==> src/rtl/uart_tx_mmio.sv <==
// uart_tx_mmio
// Memory-mapped 8N1 UART transmitter for console output from firmware.
// Bytes written to TXDATA are queued in a small circular FIFO and shifted
// out LSB first on tx. Each bit lasts DIVISOR+1 clocks.
//
// Register map (word offsets):
//   0 TXDATA  (W)   push wdata[7:0]; reads return 0
//   1 STATUS  (R/W) bit0 full, bit1 empty, bit2 busy, bit3 overflow (W1C),
//                   bit4 IE
//   2 DIVISOR (R/W) bits[15:0]
//   3 reserved      reads 0, writes ignored
//
// Ports:
//   clk, rst   system clock, asynchronous active-high reset
//   req, we    single-cycle access strobe and write enable
//   addr       word offset
//   wdata      write data
//   rdata, ack registered read data and one-cycle completion pulse
//   tx         serial output, idle high
//   irq        transmit-idle interrupt
//
// Build option: define UART_TX_IRQ_EN to make STATUS.IE writable and drive
// irq = IE & empty & ~busy (registered). Without it IE reads 0 and irq is 0.
module uart_tx_mmio #(
  parameter int          FIFO_DEPTH = 4,
  parameter logic [15:0] DIV_RESET  = 16'd433
) (
  input  logic        clk,
  input  logic        rst,
  input  logic        req,
  input  logic        we,
  input  logic [1:0]  addr,
  input  logic [31:0] wdata,
  output logic [31:0] rdata,
  output logic        ack,
  output logic        tx,
  output logic        irq
);

  localparam int          AW       = (FIFO_DEPTH > 1) ? $clog2(FIFO_DEPTH) : 1;
  localparam logic [AW:0] FULL_CNT = FIFO_DEPTH[AW:0];

  typedef enum logic [1:0] {IDLE, START, DATA, STOP} state_t;

  state_t        state;
  state_t        state_nxt;

  logic [7:0]    mem [FIFO_DEPTH];
  logic [AW-1:0] wptr;
  logic [AW-1:0] rptr;
  logic [AW:0]   count;

  logic [15:0]   divisor;
  logic [15:0]   div_lat;
  logic [15:0]   baud_cnt;
  logic [2:0]    bit_idx;
  logic [7:0]    shreg;
  logic          ovf;
  logic          ie;

  logic          full;
  logic          empty;
  logic          busy;
  logic          bit_done;
  logic          pop;
  logic          wr_data;
  logic          wr_status;
  logic          wr_div;
  logic          push_ok;
  logic          push_drop;
  logic [31:0]   rd_val;
  logic          unused_wdata;

  assign full      = (count == FULL_CNT);
  assign empty     = (count == '0);
  assign busy      = (state != IDLE);
  assign bit_done  = (baud_cnt == div_lat);
  assign pop       = (state == IDLE) && !empty;

  assign wr_data   = req && we && (addr == 2'd0);
  assign wr_status = req && we && (addr == 2'd1);
  assign wr_div    = req && we && (addr == 2'd2);
  // A push into a full FIFO still lands if the shifter frees a slot the
  // same cycle; only a push with no simultaneous pop is dropped.
  assign push_ok   = wr_data && (!full || pop);
  assign push_drop = wr_data && full && !pop;

  assign unused_wdata = ^wdata[31:16];

  // ---- bus register file and read path ----
  always_comb begin
    rd_val = 32'd0;
    case (addr)
      2'd1:    rd_val = {27'd0, ie, ovf, busy, empty, full};
      2'd2:    rd_val = {16'd0, divisor};
      default: rd_val = 32'd0;
    endcase
  end

  always_ff @(posedge clk or posedge rst) begin
    if (rst) begin
      ack     <= 1'b0;
      rdata   <= 32'd0;
      divisor <= DIV_RESET;
      ovf     <= 1'b0;
    end else begin
      ack     <= req;
      rdata   <= (req && !we) ? rd_val : 32'd0;
      if (wr_div) divisor <= wdata[15:0];
      if (push_drop)                   ovf <= 1'b1;
      else if (wr_status && wdata[3])  ovf <= 1'b0;
    end
  end

`ifdef UART_TX_IRQ_EN
  always_ff @(posedge clk or posedge rst) begin
    if (rst) begin
      ie  <= 1'b0;
      irq <= 1'b0;
    end else begin
      if (wr_status) ie <= wdata[4];
      irq <= ie && empty && !busy;
    end
  end
`else
  assign ie  = 1'b0;
  assign irq = 1'b0;
`endif

  // ---- transmit FIFO ----
  always_ff @(posedge clk or posedge rst) begin
    if (rst) begin
      wptr  <= '0;
      rptr  <= '0;
      count <= '0;
    end else begin
      if (push_ok) wptr <= wptr + 1'b1;
      if (pop)     rptr <= rptr + 1'b1;
      count <= count + {{AW{1'b0}}, push_ok} - {{AW{1'b0}}, pop};
    end
  end

  // Storage and shift data carry no reset; control decides when they matter.
  always_ff @(posedge clk) begin
    if (push_ok) mem[wptr] <= wdata[7:0];
    if (pop) begin
      shreg   <= mem[rptr];
      div_lat <= divisor;
    end else if ((state == DATA) && bit_done) begin
      shreg   <= {1'b0, shreg[7:1]};
    end
  end

  // ---- serialiser ----
  always_ff @(posedge clk or posedge rst) begin
    if (rst) state <= IDLE;
    else     state <= state_nxt;
  end

  always_comb begin
    state_nxt = state;
    case (state)
      IDLE:    if (!empty)                        state_nxt = START;
      START:   if (bit_done)                      state_nxt = DATA;
      DATA:    if (bit_done && (bit_idx == 3'd7)) state_nxt = STOP;
      STOP:    if (bit_done)                      state_nxt = IDLE;
      default:                                    state_nxt = IDLE;
    endcase
  end

  always_ff @(posedge clk or posedge rst) begin
    if (rst) begin
      baud_cnt <= 16'd0;
      bit_idx  <= 3'd0;
    end else if (pop) begin
      baud_cnt <= 16'd0;
      bit_idx  <= 3'd0;
    end else if (busy) begin
      if (bit_done) begin
        baud_cnt <= 16'd0;
        if (state == DATA) bit_idx <= bit_idx + 3'd1;
      end else begin
        baud_cnt <= baud_cnt + 16'd1;
      end
    end
  end

  // tx is decoded straight from state so reset forces it high immediately.
  always_comb begin
    tx = 1'b1;
    case (state)
      START:   tx = 1'b0;
      DATA:    tx = shreg[0];
      default: tx = 1'b1;
    endcase
  end

endmodule

==> config.mk <==
export PLATFORM = asap7
export DESIGN_NAME = uart_tx_mmio
export DESIGN_NICKNAME = d
export VERILOG_FILES = /design/src/rtl/uart_tx_mmio.sv
export SDC_FILE = /design/constraint.sdc
export NUM_CORES = 1
export LEC_CHECK = 0
export ABC_AREA = 1
export BUFFER_PORTS_ARGS = -buffer_cell BUFx4_ASAP7_75t_R
export CAP_MARGIN = 30
export CORE_MARGIN = 1.5
export CORE_UTILIZATION = 59
export CORNER = TC
export DETAILED_ROUTE_END_ITERATION = 12
export GPL_TIMING_DRIVEN = 1
export MAX_ROUTING_LAYER = M5
export PLACE_DENSITY = 0.82
export SYNTH_ARGS = -nofsm -noshare
export SYNTH_HDL_FRONTEND = slang
export SYNTH_SLANG_ARGS = --single-unit
==> constraint.sdc <==
# times in ps, capacitances in fF
create_clock -name clk -period 434 [get_ports clk]
set_clock_uncertainty 20 [all_clocks]
set_input_delay 86.8 -clock clk [delete_from_list [all_inputs] [get_ports clk]]
set_output_delay 86.8 -clock clk [all_outputs]
set_load 2 [all_outputs]
### Word-level counts from Yosys, hierarchy flattened

Memories as Yosys holds them, arrays and structs flattened.
Index checks and enable logic that the tools add are counted.

* register bits: 102
* latch bits: 0
* memory bits (writable): 32
* bits in read-only memories: 0
* input bits: 38
* output and inout port bits: 35
* memories kept: 1

Memories
* mem: words 4, width 8, read ports 1, clocked after Yosys merged registers in 0, wr ports 1, line 48 `logic [7:0] mem [FIFO_DEPTH];`

* $add $sub $neg: 6
* multiply operators: 0
* div/mod/pow operators: 0
* $lt $le $gt $ge: 0
* equal/unequal tests: 12
* shift-type cells: 0
* muxes and demuxes: 21
* bitwise logic cells: 0
* reductions and logical operators: 28

Operators by type and width (number)
* $mux W16: 3
* $mux W32: 1
* $pmux W16 S2: 1
* $add A16 B1 Y16 const B: 1
* $eq A16 B16 Y1: 1
* $mux W8: 2
* $logic_and A1 B1 Y1: 12
* $mux W3: 4
* $reduce_bool A2 Y1: 6
* $mux W2: 4
* $pmux W2 S4: 1
* $eq A2 B2 Y1 const B: 3
* $eq A3 B3 Y1 const B: 2
* $ne A2 B2 Y1 const B: 3
* $add A2 B1 Y2 const B: 2
* $eq A2 B1 Y1 const B: 2
* $logic_not A1 Y1: 4
* $logic_not A2 Y1: 2
* $mux W1: 4
* $reduce_and A4 Y1: 1
* $add A3 B1 Y3: 1
* $add A3 B1 Y3 const B: 1
* $logic_not A3 Y1: 1
* $reduce_and A3 Y1: 1
* 4 further kinds: 4

### Longest topological paths before layout

Gate-level depths: netlist of the first run.

* depth after elaboration: 7
* gate-level depth with buffers: 9
* depth with buffers taken out: 8

### Least setup slack after synthesis of the first run

Ideal clock, no wire load.

* kind: register to register
* start: reg count[1]
* end: reg count[1]
* data arrival time: 264.3 ps
* slack: 127.1 ps
* cell stages (with the launch flop): 8
* clock period less this slack: 306.9 ps
* cell sequence: DFFASRHQNx1 > AND3x4 > INVx2 > NAND2x2 > XOR2x2 > NOR2x1 > FAx1 > INVx1

* word-level cells in the longest chain between the ends: 7
* elaborated cells between the ends (all ways): 9
* those cells by class: add/sub (2); eq/ne (1); reduce/logical (6)

RTL lines
* from (decl): line 51 `logic [AW:0] count;`
* from (signal assigned): line 139 `count <= count + {{AW{1'b0}}, push_ok} - {{AW{1'b0}}, pop};`
* $logic_not A3 Y1: line 75 `assign empty = (count == '0);`
* $logic_not A1 Y1
* $logic_and A1 B1 Y1: line 78 `assign pop = (state == IDLE) && !empty;`
* $logic_or A1 B1 Y1: line 85 `assign push_ok = wr_data && (!full || pop);`
* $logic_and A1 B1 Y1: line 85
* $add A3 B1 Y3: line 139
* $sub A3 B1 Y3 *: line 139

Every way passes the cells marked *; elsewhere a longest branch is shown, timed or not.
A chain may end at the register's enable or synchronous reset.

### Worst setup path in the final report of the first run

* start: reg state[0]
* end: out tx

* word-level cells in the longest chain between the ends: 2
* elaborated cells between the ends (all ways): 3
* those cells by class: eq/ne (2); mux (1)

RTL lines
* from (decl): line 45 `state_t state;`
* from (signal assigned): line 157 `else state <= state_nxt;`
* $eq A2 B2 Y1 / $eq A2 B1 Y1 (equally long branches): line 191 `case (state)`
* $pmux W1 S2 *: line 191
* to (decl): line 36 `output logic tx,`

Marked as above.

==> insert_results.sql, run 1 <==
INSERT INTO impl_metrics (metric_group, metric, value, unit) VALUES
('outcome', 'outcome', 'finished clean', ''),
('place', 'numPortBuffers', '39', ''),
('sta', 'hold_viol_final', '0', ''),
('sta', 'slew_viol_final', '0', ''),
('floorplanning', 'core-area', '142', 'um2'),
('power', 'p_leak', '76.5', 'nW'),
('logic_synthesis', 'yosysWarningCount', '1', ''),
('floorplanning', 'die_height', '15.0', 'um'),
('power', 'p_int', '0.931', 'mW'),
('floorplanning', 'initial_standard_cell_utilization_of_the_core', '60.0', '%'),
('detailed_routing', 'detail_route.drc_violations', '0', ''),
('detailed_routing', 'post_drt_wl_per_cell', '1.78', 'um'),
('sta', 'grt_setup_unrepaired', 'false', ''),
('detailed_routing', 'post_route_antenna_net_violation_count', '0', ''),
('clock_tree', 'total_cts_buffers', '17', ''),
('layout', 'finalNetCount', '738', ''),
('grt', 'grt_overflow', '0', ''),
('detailed_routing', 'route.detailed.vias_per_inst', '6.46', ''),
('logic_synthesis', 'yosys-top-cells-count', 'INVx1, OAI21x1, DFFASRHQNx1, DFFHQNx1, NOR2x1', ''),
('logic_synthesis', 'asyncSetResetFlopFracSynth', '52.5', '%'),
('sta', 'fin_tns_setup', '0', 'ps'),
('sta', 'post-route-period-util', '91.9', '%'),
('power', 'seq_power_share', '39.8', '%'),
('worst_setup_path', 'criticalPathCategory', 'reg -> out', ''),
('detailed_routing', 'detailed_route_wl', '1420', 'um'),
('sta', 'worst_path_setup_slack_after_routing', '35.0', 'ps'),
('detailed_routing', 'detail_route.first_pass.iterations', '4', ''),
('clock_tree', 'clk_latency', '83', 'ps'),
('power', 'comb_pwr_share', '34.6', '%'),
('power', 'power_switching_share', '34.2', '%'),
('grt', 'grt_max_degree', '33', ''),
('worst_setup_path', 'critPathSlowestCell', 'DFFASRHQNx1', ''),
('clock_tree', 'cts-root-to-sink-buffers', '2', ''),
('sta', 'transition_time_of_the_tightest_slew_check_pin', '151', 'ps'),
('floorplanning', 'floorplan.rows', '44', ''),
('floorplanning', 'die_x', '15.0', 'um'),
('logic_synthesis', 'synth-seq-area-share', '46.6', '%'),
('place', 'detailed_place_hpwl', '1080', 'um'),
('run', 'cap_violations', '0', ''),
('logic_synthesis', 'post-synth-top-area-cell', 'DFFASRHQNx1', ''),
('logic_synthesis', 'post_synth_num_cell_types', '36', ''),
('layout', 'area_growth_from_synthesis_to_layout', '15.3', '%'),
('sta', 'finalSetupViolCount', '0', ''),
('worst_setup_path', 'largest_fanout_on_the_critical_path', '5', ''),
('clock_tree', 'cts_num_sinks', '118', ''),
('power', 'power', '1.41', 'mW'),
('grt', 'grt_pass1_vias', '4893', ''),
('sta', 'timing.slew.headroom', '52.9', '%'),
('sta', 'layout_min_cycle_time', '399', 'ps'),
('layout', 'n_antenna_cell', '0', ''),
('logic_synthesis', 'netlist_area', '85.4', 'um2'),
('sta', 'fmax', '2510', 'MHz'),
('logic_synthesis', 'netlist.area_leader.share', '27.5', '%'),
('worst_setup_path', 'crit_top_cell', 'NOR2x1', ''),
('detailed_routing', 'drt_iter0_drc', '117', ''),
('detailed_routing', 'routed-via-count', '5171', ''),
('logic_synthesis', 'synth_top_flop_cell', 'DFFASRHQNx1', ''),
('worst_setup_path', 'critical_path_required', '327', 'ps'),
('layout', 'post_route_cells_drive_above_1_share', '23.3', '%'),
('logic_synthesis', 'number_of_register_bits_inferred_by_synthesis', '118', ''),
('clock_tree', 'cts_tree', 'done', ''),
('clock_tree', 'clk_pin_slew_worst_paths', '15', 'ps'),
('floorplanning', 'top_level_pins', '73', ''),
('worst_setup_path', 'worst-endpoint-arrival', '292', 'ps'),
('logic_synthesis', 'synth.area.top_cells', 'DFFASRHQNx1, DFFHQNx1, OAI21x1', ''),
('logic_synthesis', 'cell_count_after_synthesis', '592', ''),
('power', 'total_switching_power', '0.483', 'mW'),
('worst_setup_path', 'crit_chain', 'INVx1 -> NOR2x1 -> NOR2x1 -> AO21x1 -> BUFx4', ''),
('clock_tree', 'post_cts_resize_count', '0', ''),
('hold_path', 'min_path_type', 'in -> reg', ''),
('worst_setup_path', 'setup.worst_path.start_class', 'register', '');
## critical path: cells and delay by family (launching register included)
kind	cells	cell delay, ps
flops	1	70
simple gates	2	60
compound gates	1	26
buf+inv	2	53
## worst paths after layout
check | start | endpoint | slack, ps | depth (start not counted)
max in group asynchronous | rst | baud_cnt[9] | 261 | 3
worst max register to register | state[1] | baud_cnt[13] | 71 | 8
worst min-delay path | req | ack | 11 | 2
worst max-delay path | state[0] | tx | 35 | 5
worst min register to register | mem[2][1] | mem[2][1] | 30 | 1
min in group asynchronous | rst | baud_cnt[14] | 23 | 2
## kinds of logic after synthesis
group / share of synthesized area [%]
buffers and inverters: 7.58
and+or+nand+nor: 20.8
adders and majority gates: 0.239
other: 0.102
AOI/OAI and AO/OA: 18.8
DFF: 46.6
xor gates and xnor gates: 5.87
## what timing repair did
item	in CTS	in global routing
hold buffers	1	0
endpoints found under the hold margin	1	0
setup endpoints to repair	0	0
## power groups by stage
stage | clock network [mW] | logic, mW | registers (mW)
2_1_floorplan | 0 | 0.443 | 0.560
3_3_place_gp | 0 | 0.479 | 0.568
3_5_place_dp | 0 | 0.490 | 0.571
4_1_cts | 0.364 | 0.491 | 0.564
5_1_grt | 0.377 | 0.516 | 0.570
6_report | 0.363 | 0.489 | 0.562
## flip-flops by register name, summed over array words and instances, names as in the netlist
| signal | cells |
|---|---|
| div_lat | 16 |
| rdata | 16 |
| divisor | 16 |
| ack | 1 |
| ovf | 1 |
| shreg | 8 |
| mem | 32 |
| baud_cnt | 16 |
| wptr | 2 |
| state | 2 |
| bit_idx | 3 |
| count | 3 |
| rptr | 2 |
## stage by stage
| step | std cells | hold WS [ps] | cell area, um2 | utilization [%] |
|---|---|---|---|---|
| CTS | 800 | 8.91 | 98.5 | 69.2 |
| global placement | 767 | 30.2 | 93.1 | 65.4 |
| floorplan | 669 | 29.1 | 88.8 | - |
| global route | 800 | 5.68 | 98.5 | 69.2 |
| detailed placement | 767 | 30.8 | 93.1 | 65.4 |
| finish | 800 | 11.2 | 98.5 | 69.2 |
## layout make-up
class	count	area (um2)
clock buffer	24	4.58
fill	646	43.9
clock inverter	8	0.729
tie	79	3.46
inverter	73	3.34
multi-input combinational	360	39.0
timing repair buffer	50	4.99
tap	88	2.57
sequential	118	39.8
## layout by cell type, fill, tap and decap left out, types with 2 or more instances in the layout
cell	synthesis	routed
NAND3x1	2	2
BUFx8	0	3
AND2x2	12	12
BUFx3	5	9
INVx1	69	68
BUFx2	30	2
AO32x1	6	6
INVx6	1	3
DFFASRHQNx1	62	62
XOR2x1	3	3
NOR2x1	51	51
NAND2x2	6	6
NAND2x1	48	48
AND2x4	2	2
BUFx4	0	40
AOI21x1	11	11
OR3x1	3	3
NOR2x2	13	13
OA21x2	14	14
DFFHQNx1	56	56
AND3x1	35	35
INVx4	0	2
BUFx10	0	19
OAI21x1	69	69
INVx3	1	4
AO21x1	44	44
INVx2	2	3
NOR3x2	2	2
TIELOx1	1	17
TIEHIx1	1	62
XOR2x2	27	27
AOI22x1	5	5
NOR3x1	2	2
## metal layers
layer,up-vias,routed length [um],global-route usage [%]
M1,2014,-,-
M4,44,124,2.62
M7,-,0,-
M6,0,0,-
M5,0,42,2.68
M2,2823,541,18.3
M3,290,712,15.7
Power figures use the tool's default switching activity.
==> inputs of run 2 (changes only) <==
- PLACE_DENSITY: 0.82 -> 0.85
==> run 2 against run 1 <==
Net effect:
- non-clock buffer count decreased by 1
- flip-flop and latch count unchanged
- sequential share of layout area increased by 0.22 points
- core utilization decreased by 0.37 points
- worst setup slack improved by 0.64 ps
- count of clock-buffer cells in the layout decreased by 2
- largest cell class unchanged
- highest routed layer unchanged
- critical path type unchanged
==> insert_results.sql, run 2 (synthesis gave the netlist of run 1 again) <==
INSERT INTO impl_metrics (metric_group, metric, value, unit) VALUES
('floorplanning', 'die_height', '15.0', 'um'),
('sta', 'layout_min_cycle_time', '398', 'ps'),
('clock_tree', 'total_cts_buffers', '17', ''),
('detailed_routing', 'm3RoutedLength', '757', 'um'),
('detailed_routing', 'detail_route.drc_violations', '0', ''),
('grt', 'grt_max_degree', '43', ''),
('detailed_routing', 'm4WireLength', '125', 'um'),
('grt', 'grt_pass1_wl', '2400', 'um'),
('worst_setup_path', 'setup.worst_path.start_class', 'register', ''),
('layout', 'layout.cells.most_common_list', 'OAI21x1, INVx1, DFFASRHQNx1, TIEHIx1, DFFHQNx1', ''),
('power', 'share_clk_of_total_power', '24.3', '%'),
('clock_tree', 'cts-root-to-sink-buffers', '2', ''),
('power', 'seq_power_share', '41.0', '%'),
('floorplanning', 'die_x', '15.0', 'um'),
('place', 'finalWeightedCongestion', '0.567', ''),
('grt', 'grt_pass1_vias', '5027', ''),
('place', 'dpl_cell_area', '93.0', 'um2'),
('grt', 'track_usage', '10.7', '%'),
('clock_tree', 'ctsHtreeMaxLevel', '4', ''),
('run', 'cap_violations', '0', ''),
('outcome', 'outcome', 'finished clean', ''),
('detailed_routing', 'routed-via-count', '5289', ''),
('clock_tree', 'cts_root_buf', 'BUFx4', ''),
('detailed_routing', 'detail_route.first_pass.iterations', '4', ''),
('sta', 'post-route-period-util', '91.8', '%'),
('clock_tree', 'cts_num_sinks', '118', ''),
('layout', 'regArea', '39.8', 'um2'),
('clock_tree', 'cts_hold_buffers', '1', ''),
('layout', 'largest_reg_flops', '32', ''),
('clock_tree', 'clk_latency', '84', 'ps'),
('sta', 'fin_tns_setup', '0', 'ps'),
('place', 'numPortBuffers', '39', ''),
('worst_setup_path', 'worst-endpoint-arrival', '292', 'ps'),
('detailed_routing', 'routed.top_layer', 'M5', ''),
('detailed_routing', 'detailed_route_wl', '1460', 'um'),
('power', 'p_int', '0.903', 'mW'),
('detailed_routing', 'route.detailed.vias_per_inst', '6.62', ''),
('power', 'total_switching_power', '0.486', 'mW'),
('worst_setup_path', 'largest_fanout_on_the_critical_path', '5', ''),
('detailed_routing', 'routed_m2_length', '519', 'um'),
('layout', 'post_route_cells_drive_above_1_share', '23.2', '%'),
('detailed_routing', 'post_drt_wl_per_cell', '1.82', 'um'),
('hold_path', 'min_path_type', 'in -> reg', ''),
('sta', 'transition_time_of_the_tightest_slew_check_pin', '223', 'ps'),
('detailed_routing', 'drt_iter0_drc', '120', ''),
('place', 'detailed_place_hpwl', '1080', 'um'),
('floorplanning', 'initial_standard_cell_utilization_of_the_core', '60.0', '%'),
('sta', 'finalSetupViolCount', '0', ''),
('sta', 'hold_viol_final', '0', ''),
('layout', 'regMostFlops', 'mem', ''),
('grt', 'grt_overflow', '0', ''),
('floorplanning', 'top_level_pins', '73', ''),
('power', 'comb_pwr_share', '34.8', '%'),
('floorplanning', 'fp.dieArea', '226', 'um2'),
('power', 'power_density', '14200', 'mW/mm2'),
('worst_setup_path', 'critical_path_required', '327', 'ps'),
('clock_tree', 'cts_tree', 'done', ''),
('sta', 'grt_setup_unrepaired', 'false', ''),
('power', 'p_leak', '75.7', 'nW'),
('sta', 'slew_viol_final', '0', ''),
('layout', 'mostFrequentLayoutCell', 'OAI21x1', ''),
('floorplanning', 'floorplan.rows', '44', ''),
('layout', 'finalNetCount', '737', ''),
('detailed_routing', 'post_route_antenna_net_violation_count', '0', ''),
('layout', 'layout.filler_cells', '666', ''),
('sta', 'timing.slew.headroom', '30.2', '%'),
('layout', 'n_antenna_cell', '0', ''),
('clock_tree', 'postCtsSetupBuffers', '0', ''),
('layout', 'multiInputGateArea', '39.0', 'um2'),
('sta', 'fmax', '2510', 'MHz'),
('layout', 'area_growth_from_synthesis_to_layout', '14.7', '%'),
('power', 'power_switching_share', '35.0', '%'),
('power', 'max-vdd-ir-drop', '0.00425', 'V'),
('floorplanning', 'core-area', '142', 'um2'),
('layout', 'stdcell_area', '98.0', 'um2'),
('clock_tree', 'clk_pin_slew_worst_paths', '15', 'ps'),
('worst_setup_path', 'timing.critical_path.to_type', 'output port', ''),
('worst_setup_path', 'criticalPathCategory', 'reg -> out', ''),
('clock_tree', 'post_cts_resize_count', '0', '');
run 2: cell count changes in the layout (fill, tap and decap cells not counted), sizes merged:
cell / change
INV: +2
BUF: -3
run 2: power groups by stage:
stage	clock network [mW]	registers, mW	logic, mW
floorplan	0	0.560	0.443
global placement	0	0.573	0.471
detailed placement	0	0.577	0.482
CTS	0.339	0.569	0.484
global route	0.350	0.576	0.508
finish	0.337	0.569	0.483
run 2: path summary, 6_finish.rpt:
path                            startpoint           end  slack (ps)  cells after the start
min in group asynchronous              rst  baud_cnt[13]          22                      2
max in group asynchronous              rst   baud_cnt[8]         245                      3
worst max register to register    count[1]      shreg[2]          71                      8
worst min register to register   mem[3][7]     mem[3][7]          31                      1
worst max-delay path              state[0]            tx          36                      5
worst min-delay path                   req           ack          11                      2
run 2: cell type report:
| class | count | area share, % |
|---|---|---|
| Clock buffer | 22 | 4.09 |
| Clock inverter | 10 | 0.878 |
| Inverter | 73 | 3.41 |
| Multi-Input combinational cell | 360 | 39.8 |
| Sequential cell | 118 | 40.7 |
| Tap cell | 88 | 2.62 |
| Tie cell | 79 | 3.53 |
| Timing Repair Buffer | 49 | 5.00 |
run 2: routing by layer:
| metal | track usage, % | vias to the layer above |
|---|---|---|
| M1 | - | 2011 |
| M2 | 17.9 | 2917 |
| M3 | 16.9 | 302 |
| M4 | 2.51 | 59 |
| M5 | 2.68 | 0 |
| M6 | - | 0 |
| M7 | - | - |
run 2: metrics by stage:
step	setup slack [ps]	utilization [%]	hold WS [ps]	std cells	total power [mW]
after global placement	80.8	65.3	30.2	766	1.04
after global routing	20.6	68.8	6.53	799	1.43
after floorplan	82.7	-	29.1	669	1.00
after detailed placement	75.1	65.3	31.2	766	1.06
after CTS	34.6	68.8	8.85	799	1.39
final	35.6	68.8	10.9	799	1.39
run 2: critical path, stage by stage (launching register included):
cell and delay [ps]:
DFFASRHQNx1 70, INVx1 26, NOR2x1 32, NOR2x1 26
AO21x1 26, BUFx4 27
==> inputs of run 3 (changes only) <==
- clock period: 434 -> 420 ps (I/O delays scaled with it)
==> run 3 against run 2 <==
Net effect:
- routed wire length rose by 1.0%
- sequential share of layout area fell by 0.44 points
- power rose by 8.0%
- critical path type unchanged
- via count rose by 1.1%
- worst setup slack got worse by 9.7 ps
- cell count rose by 0.13%
- sequential power rose by 2%
- count of clock-buffer cells in the layout rose by 6
- non-clock buffer count rose by 1
- flip-flop and latch count did not move
- design area rose by 1.1%
==> insert_results.sql, run 3 (synthesis gave the netlist of run 1 again) <==
INSERT INTO impl_metrics (metric_group, metric, value, unit) VALUES
('outcome', 'outcome', 'finished clean', ''),
('power', 'p_int', '1.00', 'mW'),
('sta', 'transition_time_of_the_tightest_slew_check_pin', '179', 'ps'),
('layout', 'largest_reg_flops', '32', ''),
('grt', 'grt_pass1_wl', '2440', 'um'),
('sta', 'grt_setup_unrepaired', 'false', ''),
('worst_setup_path', 'critPathSlowestCell', 'DFFASRHQNx1', ''),
('clock_tree', 'cts_root_buf', 'BUFx4', ''),
('worst_setup_path', 'wp_buf_inv', '2', ''),
('place', 'finalWeightedCongestion', '0.558', ''),
('hold_path', 'min_path_type', 'in -> reg', ''),
('worst_setup_path', 'largest_fanout_on_the_critical_path', '5', ''),
('grt', 'globalRoutem2Util', '18.4', '%'),
('sta', 'slew_viol_final', '0', ''),
('power', 'power_density', '15100', 'mW/mm2'),
('run', 'cap_violations', '0', ''),
('clock_tree', 'cts-root-to-sink-buffers', '2', ''),
('floorplanning', 'initial_standard_cell_utilization_of_the_core', '60.0', '%'),
('power', 'comb_pwr_share', '33.7', '%'),
('layout', 'mostFrequentLayoutCell', 'OAI21x1', ''),
('place', 'detailed_place_hpwl', '1080', 'um'),
('floorplanning', 'die_height', '15.0', 'um'),
('detailed_routing', 'detail_route.first_pass.iterations', '6', ''),
('clock_tree', 'cts_hold_buffers', '1', ''),
('floorplanning', 'fp.dieArea', '226', 'um2'),
('place', 'numPortBuffers', '39', ''),
('clock_tree', 'post_cts_resize_count', '0', ''),
('layout', 'multiInputGateArea', '39.0', 'um2'),
('place', 'dp_slack', '67.3', 'ps'),
('worst_setup_path', 'setup.worst_path.start_class', 'register', ''),
('layout', 'area_growth_from_synthesis_to_layout', '16.0', '%'),
('detailed_routing', 'm4WireLength', '120', 'um'),
('floorplanning', 'floorplan.rows', '44', ''),
('floorplanning', 'core-area', '142', 'um2'),
('layout', 'post_route_cells_drive_above_1_share', '23.3', '%'),
('power', 'total_switching_power', '0.496', 'mW'),
('layout', 'layout.cells.most_common_list', 'OAI21x1, INVx1, DFFASRHQNx1, TIEHIx1, DFFHQNx1', ''),
('grt', 'track_usage', '10.9', '%'),
('clock_tree', 'postCtsSetupBuffers', '0', ''),
('sta', 'timing.hold.ws', '4.95', 'ps'),
('detailed_routing', 'post_route_antenna_net_violation_count', '0', ''),
('grt', 'grt_pass1_vias', '5000', ''),
('worst_setup_path', 'criticalPathCategory', 'reg -> out', ''),
('detailed_routing', 'drt_iter0_drc', '134', ''),
('detailed_routing', 'routed_m2_length', '531', 'um'),
('clock_tree', 'ctsHtreeMaxLevel', '4', ''),
('power', 'p_leak', '77.4', 'nW'),
('sta', 'post-route-period-util', '93.8', '%'),
('worst_setup_path', 'cp_slowest_stage_delay', '69', 'ps'),
('worst_setup_path', 'worst-endpoint-arrival', '290', 'ps'),
('sta', 'timing.slew.headroom', '44.0', '%'),
('grt', 'gr-usage-m4', '2.18', '%'),
('worst_setup_path', 'crit_chain', 'INVx1 -> NOR2x1 -> NOR2x1 -> AO21x1 -> BUFx4', ''),
('sta', 'fmax', '2540', 'MHz'),
('worst_setup_path', 'crit_top_cell', 'NOR2x1', ''),
('layout', 'regArea', '39.8', 'um2'),
('grt', 'grt_max_degree', '36', ''),
('clock_tree', 'clk_latency', '86', 'ps'),
('detailed_routing', 'route.detailed.vias_per_inst', '6.68', ''),
('grt', 'grt_overflow', '0', ''),
('power', 'power_switching_share', '33.0', '%'),
('worst_setup_path', 'timing.critical_path.to_type', 'output port', ''),
('layout', 'instances_no_fill', '800', ''),
('power', 'seq_power_share', '38.9', '%'),
('sta', 'hold_viol_final', '0', ''),
('place', 'place_inst', '767', ''),
('power', 'max-vdd-ir-drop', '0.00447', 'V'),
('detailed_routing', 'detailed_route_wl', '1470', 'um'),
('grt', 'grt_busiest_layer', 'M2', ''),
('floorplanning', 'top_level_pins', '73', ''),
('clock_tree', 'cts_tree', 'done', ''),
('detailed_routing', 'detail_route.drc_violations', '0', ''),
('sta', 'finalSetupViolCount', '0', ''),
('sta', 'worst_path_setup_slack_after_routing', '25.9', 'ps'),
('layout', 'layout.filler_cells', '653', ''),
('clock_tree', 'cts_num_sinks', '118', ''),
('layout', 'n_antenna_cell', '0', ''),
('layout', 'regMostFlops', 'mem', ''),
('power', 'share_clk_of_total_power', '27.4', '%'),
('clock_tree', 'total_cts_buffers', '17', ''),
('layout', 'finalNetCount', '738', ''),
('detailed_routing', 'post_drt_wl_per_cell', '1.84', 'um'),
('worst_setup_path', 'critical_path_required', '316', 'ps'),
('floorplanning', 'die_x', '15.0', 'um'),
('detailed_routing', 'routed-via-count', '5345', ''),
('sta', 'layout_min_cycle_time', '394', 'ps'),
('clock_tree', 'clk_pin_slew_worst_paths', '15', 'ps'),
('sta', 'fin_tns_setup', '0', 'ps'),
('grt', 'm3_usage', '17.2', '%'),
('detailed_routing', 'm3RoutedLength', '763', 'um'),
('worst_setup_path', 'worst_path_dominant_cell_family', 'flip-flops', '');
[run 3: worst paths after layout]
check / slack, ps / from / to / cells past startpoint
max in group asynchronous: 266 / rst / bit_idx[2] / 3
worst min-delay path: 5 / req / ack / 2
worst max register to register: 63 / count[1] / baud_cnt[5] / 8
min in group asynchronous: 23 / rst / divisor[11] / 2
worst min register to register: 31 / mem[2][6] / mem[2][6] / 1
worst max-delay path: 26 / state[0] / tx / 5
[run 3: worst register-to-register path, delay by kind of cell (launching register included)]
family	cells	stage delay, ps
AO/OA/AOI/OAI	1	26
buffers and inverters	3	86
flip-flops	1	77
AND/OR/NAND/NOR	4	122
[run 3: cell type report]
type,count,area share [%]
Tie cell,79,3.49
Timing Repair Buffer,50,5.04
Tap cell,88,2.59
Clock buffer,28,5.58
Sequential cell,118,40.2
Multi-Input combinational cell,360,39.4
Clock inverter,4,0.324
Inverter,73,3.37
[run 3: per-stage QoR]
| stage | util (%) | power (mW) | instance area, um2 |
|---|---|---|---|
| 3_5_place_dp | 65.4 | 1.10 | 93.1 |
| 3_3_place_gp | 65.4 | 1.08 | 93.1 |
| 4_1_cts | 69.5 | 1.50 | 99.0 |
| 5_1_grt | 69.5 | 1.55 | 99.0 |
| 6_report | 69.5 | 1.50 | 99.0 |
| 2_1_floorplan | - | 1.04 | 88.8 |
[run 3: power groups by stage]
stage                     sequential (mW)  clock, mW  combinational, mW
final                               0.583      0.411              0.506
after global routing                0.590      0.425              0.532
after CTS                           0.583      0.413              0.507
after detailed placement            0.590          0              0.505
after global placement              0.588          0              0.493
after floorplan                     0.579          0              0.458
[run 3: layer usage]
layer | vias up | part of all wire (%)
M1 | 2014 | -
M2 | 2974 | 36
M3 | 297 | 52
M4 | 60 | 8.2
M5 | 0 | 3.8
M6 | 0 | 0
M7 | - | 0
